$ cat config.mk
export PLATFORM = asap7
export DESIGN_NAME = datapath_unit
export DESIGN_NICKNAME = d
export VERILOG_FILES = /design/src/rtl/datapath_unit.sv
export SDC_FILE = /design/constraint.sdc
export NUM_CORES = 1
export LEC_CHECK = 0
export BUFFER_PORTS_ARGS = -buffer_cell BUFx4_ASAP7_75t_R
export CAP_MARGIN = 10
export CORE_UTILIZATION = 50
export CORNER = TC
export CTS_CLUSTER_SIZE = 25
export DETAILED_ROUTE_END_ITERATION = 12
export PLACE_DENSITY = 0.76
export SETUP_SLACK_MARGIN = 2.0
export SYNTH_ARGS = -nofsm -noshare
export SYNTH_HDL_FRONTEND = slang
export SYNTH_SLANG_ARGS = --single-unit
$ cat constraint.sdc
# times in ps, capacitances in fF
create_clock -name clk -period 395 [get_ports clk]
set_input_delay 59.25 -clock clk [delete_from_list [all_inputs] [get_ports clk]]
set_output_delay 59.25 -clock clk [all_outputs]
set_load 5 [all_outputs]
$ cat src/rtl/datapath_unit.sv
// Datapath for the repeated-addition multiplier: 16x8 register file, write-data mux,
// 4-function ALU on fixed operands R1/R2, and a registered copy of R0 with a valid pulse.
module datapath_unit #(
  parameter int W    = 8,
  parameter int NREG = 16
) (
  input  logic         clk,
  input  logic         reset,
  input  logic [W-1:0] InA,
  input  logic [W-1:0] InB,
  input  logic [W-1:0] CUconst,
  input  logic [1:0]   InsSel,
  input  logic [2:0]   InMuxAdd,
  input  logic [3:0]   OutMuxAdd,
  input  logic [3:0]   RegAdd,
  input  logic         we,
  output logic [W-1:0] RegOut,
  output logic [W-1:0] ALUout,
  output logic         CO,
  output logic         Z,
  output logic [W-1:0] Result,
  output logic         ResultValid
);

  typedef enum logic [1:0] {
    ALU_AND = 2'd0,
    ALU_OR  = 2'd1,
    ALU_ADD = 2'd2,
    ALU_XOR = 2'd3
  } alu_op_e;

  logic [W-1:0] regs_q [NREG];
  logic [W-1:0] regs_d [NREG];
  logic [W-1:0] result_q, result_d;
  logic         result_valid_q, result_valid_d;

  logic [W-1:0] op_x, op_y;
  logic [W:0]   sum;
  logic [W-1:0] alu_res;
  logic         alu_co;
  logic [W-1:0] wr_data;

  assign op_x   = regs_q[1];
  assign op_y   = regs_q[2];
  assign RegOut = regs_q[OutMuxAdd];

  always_comb begin
    // NOTE: every signal written here gets a default first, so no case path can infer a latch.
    alu_res = '0;
    alu_co  = 1'b0;
    sum     = {1'b0, op_x} + {1'b0, op_y};
    case (alu_op_e'(InsSel))
      ALU_AND: alu_res = op_x & op_y;
      ALU_OR:  alu_res = op_x | op_y;
      ALU_ADD: begin
        alu_res = sum[W-1:0];
        alu_co  = sum[W];
      end
      ALU_XOR: alu_res = op_x ^ op_y;
      default: alu_res = '0;
    endcase
  end

  assign ALUout = alu_res;
  assign CO     = alu_co;
  assign Z      = (alu_res == '0);

  always_comb begin
    wr_data = '0;
    case (InMuxAdd)
      3'd0:    wr_data = InA;
      3'd1:    wr_data = InB;
      3'd2:    wr_data = CUconst;
      3'd3:    wr_data = alu_res;
      3'd4:    wr_data = RegOut;
      default: wr_data = '0;
    endcase
  end

  // Result mirrors every R0 write; the valid flag only ever lasts one cycle per write.
  always_comb begin
    regs_d         = regs_q;
    result_d       = result_q;
    result_valid_d = 1'b0;
    if (we) begin
      regs_d[RegAdd] = wr_data;
      if (RegAdd == 4'd0) begin
        result_d       = wr_data;
        result_valid_d = 1'b1;
      end
    end
  end

  always_ff @(posedge clk) begin
    if (reset) begin
      // NOTE: the register file is cleared on reset because the flags the control unit
      // branches on right after reset are defined from all-zero registers.
      regs_q         <= '{default: '0};
      result_q       <= '0;
      result_valid_q <= 1'b0;
    end else begin
      // NOTE: non-blocking updates make every flop sample pre-edge values, which is what
      // lets an ALUout write-back into R1/R2 use the old operands.
      regs_q         <= regs_d;
      result_q       <= result_d;
      result_valid_q <= result_valid_d;
    end
  end

  assign Result      = result_q;
  assign ResultValid = result_valid_q;

endmodule

After elaboration in Yosys (flattened, before gate mapping) --
Index checks and enable logic that the tools add are counted.
Storage, ports and cells: bits in registers 137, input port bits 40, output and inout bits 27, logic and storage cells 52
Operators by class: add/subtract/negate cells 1, magnitude comparators 3, eq/ne operators 7, multiplexer cells 10, bitwise operators 6, reduce and logical (&&, ||, !) cells 7
Operators by type and width (count):
- bitwise mux 128 bit | 1
- one-hot mux 8 bit (5 select lines) | 1
- binary-select mux 8 bit (select 4 bit) | 1
- demux 8 bit (select 4 bit) | 1
- one-hot mux 8 bit (4 select lines) | 1
- two-way mux 8 bit | 3
- >= comparator 5 bit (second input constant) | 2
- inverter 4 -> 5 bit | 2
- adder 8 x 8 -> 9 bit | 1
- AND 8 bit | 1
- zero test 8 bit | 1
- OR 8 bit | 1
- XOR 8 bit | 1
- equality test 3 x 2 -> 1 bit (second input constant) | 2
- less-than comparator 5 x 1 -> 1 bit (second input constant) | 1
- equality test 2 bit (second input constant) | 2
- zero test 4 bit | 1
- equality test 3 x 1 -> 1 bit (second input constant) | 1
- equality test 3 bit (second input constant) | 1
- zero test 3 bit | 1
- equality test 2 x 1 -> 1 bit (second input constant) | 1
- zero test 2 bit | 1
- two-way mux 1 bit | 2
- AND reduction 2 bit | 1
- other kinds (3) | 3

Longest topological paths before layout --
Gate-level depths: netlist of run 1.
word-level depth 6, mapped depth 12, gate-level depth less buffers 9

Worst setup path before layout of run 1 --
Ideal clock, no wire load.
path type register to output, from reg regs_q (netlist bit op_x[0]), to out Z, arrival time 364.8 ps, data required time 335.8 ps, setup slack -29.1 ps, stages on the path, launching flop included 11, path buffers 1, cell sequence DFFHQNx1 BUFx2 NOR2x1 INVx1 FAx1 MAJx2 AO221x1 OA211x2 OR3x1 INVx1 AND4x1
Between the ends: cells in the longest elaborated chain, start to end 3, elaborated cells on any way between the ends 6, those cells by class add/sub (1); mux (1); bitwise (3); reduce/logical (1)
Ends and longest elaborated chain:
- from (decl) | line 32 | logic [W-1:0] regs_q [NREG];
- from (signal assigned) | line 104 | regs_q <= regs_d;
- adder 8 x 8 -> 9 bit | line 51 | sum = {1'b0, op_x} + {1'b0, op_y};
- one-hot mux 8 bit (4 select lines) | line 52 | case (alu_op_e'(InsSel))
- named net ALUout[6] | line 18 | output logic [W-1:0] ALUout,
- zero test 8 bit | line 66 | assign Z = (alu_res == '0);
- to (decl) | line 20 | output logic Z,
The timed path passes the listed nets, and every way through them passes these cells.

Worst setup path after layout of run 1 --
from reg regs_q (netlist bit op_y[0]), to out Z
Between the ends: cells in the longest elaborated chain, start to end 3, elaborated cells on any way between the ends 6, those cells by class add/sub (1); mux (1); bitwise (3); reduce/logical (1)
Ends and longest elaborated chain (line):
- adder 8 x 8 -> 9 bit, or another cell as far along | 51
- one-hot mux 8 bit (4 select lines) * | 52
- zero test 8 bit * | 66
Mark *: on every way between the ends. The rest lies on a longest branch, timed or not.

==> impl_metrics.toml, run 1 <==
[status]
outcome = "finished with violations"
violations = "negative setup slack"

[worst_setup_path]
required_ps = 336
slowest_stage = "DFFHQNx1"
max_stage_delay_ps = 57
crit_chain = "NOR2x1, INVx2, FAx1, MAJx2, AO221x1, OA211x2, OR3x2, INVx1, AND4x2, BUFx6f"
crit_type = "reg -> out"
arrival_ps = 412
end_kind = "output port"
cp_max_fo = 2
start_kind = "register"

[cells_and_area]
fin_nets = 1076
area_delta_synth_final_pct = 13.65
design_area_um2 = 132.1
fin_cells = 1159
multi_input_area_um2 = 67.14
layout-drive-gt1-share_pct = 40.88
diodes = 0
fillCellCount = 1171
seqCellArea_um2 = 37.65

[synthesis]
synth_cell_types = 41
syn_area_per_cell_um2 = 0.1187
async_flop_share_pct = 0
syn_nets = 1020
ys_warn_count = 1
synth_ff_type = "DFFHQNx1"
synth_comb_area_leader = "compound AO/OA/AOI/OAI gates"
synth_fa_ha_area_share_pct = 0.7402
synth_area_um2 = 116.2
synthSimpleGateAreaFrac_pct = 22.32
synth_xor_area_share_pct = 0.9785
ys_ff_latch = 129
synth_seq_area_share_pct = 32.37
synth_compound_area_share_pct = 33.53
syn_inst = 979

[worst_hold_path]
hold_path.class = "in -> reg"

[timing]
relSlewSlack_pct = 43.23
fin_worst_skew_ps = 6.701
slew_viol_final = 0
finalHoldViolCount = 0
fmax_ghz = 2.122
rsz0062_at_grt = "yes"
worst_slew_pin_slew_ps = 181.7
setup_viol = 8
fin_ws_ps = -76.16
fin_crit_sh_pct = 119.3
fin_crit_ps = 471.2

[clocking]
cts_buffers = 17
root_buffer = "BUFx4"
tritoncts = "built"
clk_latency_ps = 85
ctsHoldBuffers = 0
clock-sinks = 129
cts_buffer_depth = 2
clkTransAtPathRegs_ps = 16
ctsHtreeMaxLevel = 4

[placement]
dp.cells = 1105
placed_area_um2 = 122.8
place.gp.congestion = 0.5847
dp_hpwl_mm = 1.942
port-buffer-count = 66

[floorplan]
die_h_um = 17.25
boundaryPins = 67
design.core.area_um2 = 229.4
die_area_um2 = 297.4
start_util_pct = 50.65
die_w_um = 17.25
row_count = 56

[detailed_routing]
m4_length_um = 339
dr.pass1.iters = 4
dr_wl_m3_mm = 1.373
routed_wirelength_mm = 2.820
ant_nets = 0
wire_per_inst_um = 2.433
viasPerCell = 8.019
drt_iter0_drc = 202
vias = 9294
post-route-drc-count = 0
wl_m2_mm = 1.074

[pwr]
power_density_nw_per_um2 = 7973
ir_drop_v = 0.003232
total_power_mw = 1.053
leakage_nw = 133.7

[global_routing]
grt_remaining_overflow = 0
grt_use_total_pct = 11.29
grt_pass1_wl_mm = 4.308
grt_max_degree = 62
grt_pass1_vias = 8161

[flow_run]
drv_cap = 0
cells in the mapped netlist, types with 5 or more instances:
library cell	number	share of area, %
OA211x2	106	11
OR2x2	6	0.45
AND4x1	8	0.70
OR4x1	21	1.8
INVx1	98	3.7
BUFx3	14	1.1
OR3x1	66	5.0
AOI21x1	49	4.9
NOR2x1	11	0.83
XNOR2x2	5	0.69
AO22x1	15	1.7
AND3x1	19	1.4
DFFHQNx1	129	32
AO21x1	88	6.6
NAND2x1	102	7.7
MAJx2	5	0.56
OA21x2	76	6.7
BUFx2	72	4.5
OAI21x1	7	0.70
AND2x2	51	3.8
placed cells by master (no fill, tap or decap), types with 11 or more instances in the layout:
cell type / netlist / routed
AOI21x1: 49 / 49
OR4x1: 21 / 21
NOR2x1: 11 / 11
BUFx3: 14 / 49
AND2x2: 51 / 51
OA211x2: 106 / 106
OA21x2: 76 / 76
BUFx10: 0 / 21
AO21x1: 88 / 86
NAND2x1: 102 / 102
BUFx4: 0 / 51
DFFHQNx1: 129 / 127
OR3x1: 66 / 65
AO22x1: 15 / 13
AND3x1: 19 / 19
BUFx6f: 3 / 25
INVx1: 98 / 96
layout make-up:
cell class	count	share of cell area, %
Clock buffer	24	4.162
Clock inverter	7	0.4747
Inverter	98	3.267
Multi-Input combinational cell	661	50.83
Sequential cell	129	28.50
Tap cell	112	2.473
Timing Repair Buffer	128	10.29
path summary, 6_finish.rpt:
kind	startpoint	to	slack, ps	cells after the start
max	op_y[0]	Z	-76	10
min	RegAdd[3]	regs_q[34]	32	3
max reg2reg	op_y[0]	regs_q[86]	0.6	12
min reg2reg	regs_q[75]	regs_q[75]	67	2
what timing repair did:
action	in CTS	in global routing
pin swaps	27	18
setup endpoints to repair	12	31
cloned	0	1
gates resized for setup	26	21
setup buffers	13	13
kinds of logic after synthesis:
group / Yosys count
DFF: 129
xor gates and xnor gates: 7
and+or+nand+nor: 289
AOI/OAI and AO/OA: 358
adders and majority gates: 6
buffers and inverters: 190
layer usage:
| metal | up-vias | global-route usage (%) |
|---|---|---|
| M1 | 3530 | - |
| M2 | 5045 | 27.96 |
| M3 | 663 | 22.34 |
| M4 | 54 | 2.758 |
| M5 | 2 | 1.745 |
| M6 | 0 | 0 |
| M7 | - | 0 |
stage by stage:
stage	util, %	hold WS, ps	worst slack [ps]	setup TNS, ps
after floorplan	-	63.50	-13.64	-13.64
after global placement	53.53	65.81	9.344	0
after detailed placement	53.53	65.65	7.053	0
after CTS	56.99	30.09	-80.70	-491.0
after global routing	57.57	29.40	-87.88	-460.1
final	57.57	32.48	-76.16	-298.1
worst max-delay path: cells and delay by family, from the launching register on:
family                     cells  cell delay [ps]
adders and majority gates      2               66
DFF                            1               57
buffers and inverters          3               43
and+or+nand+nor                3               90
AOI/OAI and AO/OA              2               69
power breakdown:
part           switching (mW)  internal [mW]
clock                   0.172          0.303
combinational          0.0924         0.0800
sequential            0.00558          0.400
sequential cells by signal, indices dropped and copies added (netlist names):
register     flops
Result           7
ResultValid      1
op_x             8
op_y             8
regs_q         105
No activity file was read; power rests on OpenSTA's default activity.
==> run 2: changes to the inputs <==
Settings changed: MAX_ROUTING_LAYER set to M5.
==> run 2 against run 1 <==
  * Largest cell class unchanged
  * The flow still finishes with violations (negative setup slack)
  * Final area increased by 0.25%
  * Clock skew shrank 0.63 ps
  * Register-to-register slack lost 15 ps
  * Count of clock-buffer cells in the layout is 2 lower
  * Largest power group unchanged
==> impl_metrics.toml, run 2 (same netlist as run 1, synthesis figures left out) <==
[status]
outcome = "finished with violations"
violations = "negative setup slack"

[global_routing]
grt_pass1_vias = 8253
grt_max_degree = 62
grt_use_total_pct = 14.70
grt_remaining_overflow = 0
grt_pass1_wl_mm = 4.333

[detailed_routing]
vias = 9181
post-route-drc-count = 0
ant_nets = 0
wire_per_inst_um = 2.427
dr.pass1.iters = 6
viasPerCell = 7.894
routed_wirelength_mm = 2.823
drt_iter0_drc = 235

[timing]
fin_worst_skew_ps = 6.068
relSlewSlack_pct = 41.77
whs_ps = 32.71
rsz0062_at_grt = "yes"
setup_viol = 25
fin_tns_setup_ps = -479.8
worst_slew_pin_slew_ps = 186.3
slew_viol_final = 0
fin_crit_sh_pct = 119.4
fin_ws_ps = -76.58
fmax_ghz = 2.121
fin_crit_ps = 471.6
finalHoldViolCount = 0

[cells_and_area]
area_delta_synth_final_pct = 13.94
final_cell_mix = "126 x DFFHQNx1, 106 x OA211x2, 102 x NAND2x1"
fillCellCount = 1204
top_register = "regs_q"
diodes = 0
final_common_cell = "DFFHQNx1"
largest_reg_flops = 105
fin_nets = 1079
layout-drive-gt1-share_pct = 41.10
design_area_um2 = 132.4

[worst_setup_path]
r2r_start = "op_y[0]"
cp-startpoint = "op_y[0]"
crit_chain = "NOR2x1, INVx2, FAx1, MAJx2, AO221x1, OA211x2, OR3x2, INVx1, AND4x2, BUFx6f"
slowest_stage = "DFFHQNx1"
crit_type = "reg -> out"
end_kind = "output port"
max_stage_delay_ps = 57
cp_max_fo = 2
path_delay_family = "simple AND/OR/NAND/NOR gates"
arrival_ps = 412
cp.depth = 10
cp.buffers_inverters = 3
r2r_slack_ps = -14
reg2regPathDepth = 13
crit_path_end = "Z"
start_kind = "register"
rr_endpoint = "regs_q[30]"
required_ps = 336

[placement]
port-buffer-count = 66
post-place-ws_ps = 8.138
dp_hpwl_mm = 1.942
placed_area_um2 = 123.1
place.gp.congestion = 0.6452

[clocking]
root_buffer = "BUFx4"
ctsHtreeMaxLevel = 4
cts_buffer_depth = 2
tritoncts = "built"
clk_latency_ps = 85
cts_buffers = 17
ctsHoldBuffers = 0
clkTransAtPathRegs_ps = 17
clock-sinks = 129

[floorplan]
boundaryPins = 67
start_util_pct = 50.65
die_w_um = 17.25
row_count = 56
die_h_um = 17.25
die_area_um2 = 297.4
design.core.area_um2 = 229.4

[worst_hold_path]
hold_path.class = "in -> reg"

[pwr]
ir_drop_v = 0.003647
power_density_nw_per_um2 = 7817
leakage_nw = 134.1

[flow_run]
drv_cap = 0
[run 2: changes by cell type in the layout (fill, tap and decap cells not counted), sizes merged]
cell,delta
BUF,+1
CKINVDC,+1
INV,+2
[run 2: power by group]
part / leakage, nW / internal (mW) / switching [mW]
Combinational: 97.0 / 0.0799 / 0.0921
Clock: 8.63 / 0.274 / 0.184
Sequential: 28.5 / 0.399 / 0.00552
[run 2: what timing repair did]
item,4_1_cts,5_1_grt
gates cloned,0,1
endpoints found under the hold margin,0,0
gates resized for setup,33,14
setup buffers,19,5
pin swaps,29,10
setup endpoints to repair,11,32
[run 2: worst min path at each step]
stage | startpoint | endpoint | slack [ps] | cells after the start
after global routing | RegAdd[3] | regs_q[34] | 30 | 3
final | RegAdd[3] | regs_q[34] | 33 | 3
after CTS | RegAdd[3] | regs_q[35] | 31 | 3
after detailed placement | regs_q[74] | regs_q[74] | 66 | 2
after global placement | Result[3] | Result[3] | 66 | 2
after floorplan | regs_q[18] | regs_q[18] | 64 | 2
[run 2: metrics by stage]
step,instances,total power [mW],utilization [%]
finish,1163,1.035,57.71
global route,1163,1.053,57.71
CTS,1159,1.032,57.40
detailed placement,1108,0.5815,53.65
global placement,1108,0.5808,53.65
floorplan,979,0.5467,-
[run 2: area by class of cell]
| type | count | area, µm² | area share, % |
|---|---|---|---|
| clock inverter | 10 | 1.210 | 0.9139 |
| tap | 112 | 3.266 | 2.466 |
| inverter | 98 | 4.330 | 3.270 |
| clock buffer | 22 | 4.855 | 3.667 |
| multi-input combinational | 661 | 67.11 | 50.68 |
| sequential | 129 | 37.66 | 28.44 |
| timing repair buffer | 131 | 13.98 | 10.56 |
[run 2: layer usage]
metal	wire length (µm)	GRT usage (%)	vias up
M1	-	-	3536
M2	1084	27.80	5005
M3	1370	22.34	596
M4	340	3.255	44
M5	28	1.461	0
M6	0	-	0
M7	0	-	-
[run 2: worst register-to-register path, stage delays in order (launching register included)]
cell	delay [ps]
DFFHQNx1	57
NOR2x1	21
INVx2	13
FAx1	29
MAJx2	38
AO221x1	32
OA211x2	37
OR3x2	36
BUFx3	20
BUFx6f	17
BUFx6f	16
BUFx6f	16
AO22x2	39
AO21x1	31
==> run 3: changes to the inputs <==
Settings changed: CTS_BUF_LIST set to BUFx16f_ASAP7_75t_R, REMOVE_ABC_BUFFERS set to 1.
==> run 3 against run 2 <==
  * Combinational power about the same
  * Final area up 0.47%
  * Die area unchanged
  * Wire length up 1.5%
  * The run still ends with negative setup slack unresolved
  * Register-to-register slack better by 32 ps
==> impl_metrics.toml, run 3 (same netlist as run 1, synthesis figures left out) <==
[status]
outcome = "finished with violations"
violations = "negative setup slack"

[floorplan]
start_util_pct = 50.65
boundaryPins = 67
die_h_um = 17.25
row_count = 56
die_w_um = 17.25
die_area_um2 = 297.4
design.core.area_um2 = 229.4

[placement]
place.gp.congestion = 0.6573
post-place-ws_ps = 3.637
port-buffer-count = 66
dp_hpwl_mm = 1.923

[worst_setup_path]
end_kind = "output port"
cp_max_fo = 2
cp-startpoint = "op_y[0]"
path_delay_family = "simple AND/OR/NAND/NOR gates"
rr_endpoint = "regs_q[23]"
slowest_stage = "DFFHQNx1"
r2r_slack_ps = 18
cp.buffers_inverters = 3
max_stage_delay_ps = 55
start_kind = "register"
required_ps = 336
r2r_start = "op_y[2]"
arrival_ps = 379
crit_type = "reg -> out"
reg2regPathDepth = 10
crit_chain = "NOR2x1, INVx2, FAx1, MAJx2, AO221x1, OA211x2, OR3x1, INVx1, AND4x1, BUFx6f"

[detailed_routing]
routed_wirelength_mm = 2.864
drt_iter0_drc = 307
wl_m2_mm = 1.109
wire_per_inst_um = 2.478
post-route-drc-count = 0
ant_nets = 0
viasPerCell = 8.181
vias = 9457
dr_wl_m3_mm = 1.353
m4_length_um = 352
dr.pass1.iters = 4

[cells_and_area]
area_delta_synth_final_pct = 14.48
largest_reg_flops = 105
fin_nets = 1072
final_common_cell = "DFFHQNx1"
layout-drive-gt1-share_pct = 40.61
diodes = 0
final_cell_mix = "124 x DFFHQNx1, 106 x OA211x2, 102 x NAND2x1"
top_register = "regs_q"

[timing]
rsz0062_at_grt = "yes"
relSlewSlack_pct = 51.52
finalHoldViolCount = 0
slew_viol_final = 0
setup_viol = 4
fin_crit_ps = 438.7
fin_ws_ps = -43.66
fmax_ghz = 2.280
whs_ps = 56.67
fin_worst_skew_ps = 7.074
worst_slew_pin_slew_ps = 155.1
fin_crit_sh_pct = 111.1

[clocking]
clock-sinks = 129
cts_buffer_depth = 2
ctsHtreeMaxLevel = 4
cts_buffers = 17
clkTransAtPathRegs_ps = 13
ctsHoldBuffers = 0
clk_latency_ps = 62
tritoncts = "built"
root_buffer = "BUFx16f"

[worst_hold_path]
min_path_cells = 3
min_from = "RegAdd[0]"
min_to = "regs_q[19]"
hold_path.class = "in -> reg"

[pwr]
leakage_nw = 134.8
ir_drop_v = 0.005362
total_power_mw = 1.141
power_density_nw_per_um2 = 8579

[flow_run]
drv_cap = 0

[global_routing]
grt_pass1_vias = 8063
grt_max_degree = 49
grt_pass1_wl_mm = 4.319
grt_use_total_pct = 14.71
grt_remaining_overflow = 0
==> run 3: layer usage <==
metal | vias up | share of wire, % | track usage [%]
M1 | 3522 | - | -
M2 | 5141 | 39 | 28.63
M3 | 723 | 47 | 22.04
M4 | 71 | 12 | 2.301
M5 | 0 | 1.7 | 2.002
M6 | 0 | 0 | -
M7 | - | 0 | -
==> run 3: layout make-up <==
| cell class | count | area (µm²) |
|---|---|---|
| clock inverters | 12 | 1.312 |
| clock buffers | 20 | 6.415 |
| well taps | 112 | 3.266 |
| repair buffers | 124 | 12.96 |
| multi-input cells | 661 | 67.07 |
| inverters | 98 | 4.330 |
| flip-flops and latches | 129 | 37.69 |
| fillers | 1150 | 96.39 |
==> run 3: worst register-to-register path: stages, from the launching register on <==
cell	delay (ps)
DFFHQNx1	71
AO211x2	40
OA211x2	33
OA211x2	35
NOR2x1	14
BUFx3	20
BUFx3	17
AO32x1	31
OR4x1	37
BUFx3	31
OA211x2	41
==> run 3: report_power, final <==
| group | internal (mW) | switching, mW |
|---|---|---|
| clock | 0.361 | 0.204 |
| sequential | 0.402 | 0.00564 |
| combinational | 0.0766 | 0.0922 |
==> run 3: worst max-delay path by stage <==
stage / slack, ps / endpoint / cells past startpoint
floorplan: -31 / Z / 9
finish: -44 / Z / 10
global placement: 3 / regs_q[0] / 10
CTS: -50 / Z / 10
detailed placement: 4 / regs_q[48] / 10
global route: -55 / Z / 11
==> run 3: repair_timing <==
item	CTS	global route
setup endpoints to repair	5	23
setup buffers	16	7
pin swaps	17	15
gates resized for setup	18	7
gates cloned	0	1
==> run 3: stage by stage <==
stage,util [%],area (µm²),TNS [ps],cells
2_1_floorplan,-,108.8,-126.7,887
3_3_place_gp,53.50,122.7,0,1101
3_5_place_dp,53.50,122.7,0,1101
4_1_cts,57.64,132.2,-111.3,1149
5_1_grt,57.99,133.0,-169.4,1156
6_report,57.99,133.0,-123.6,1156
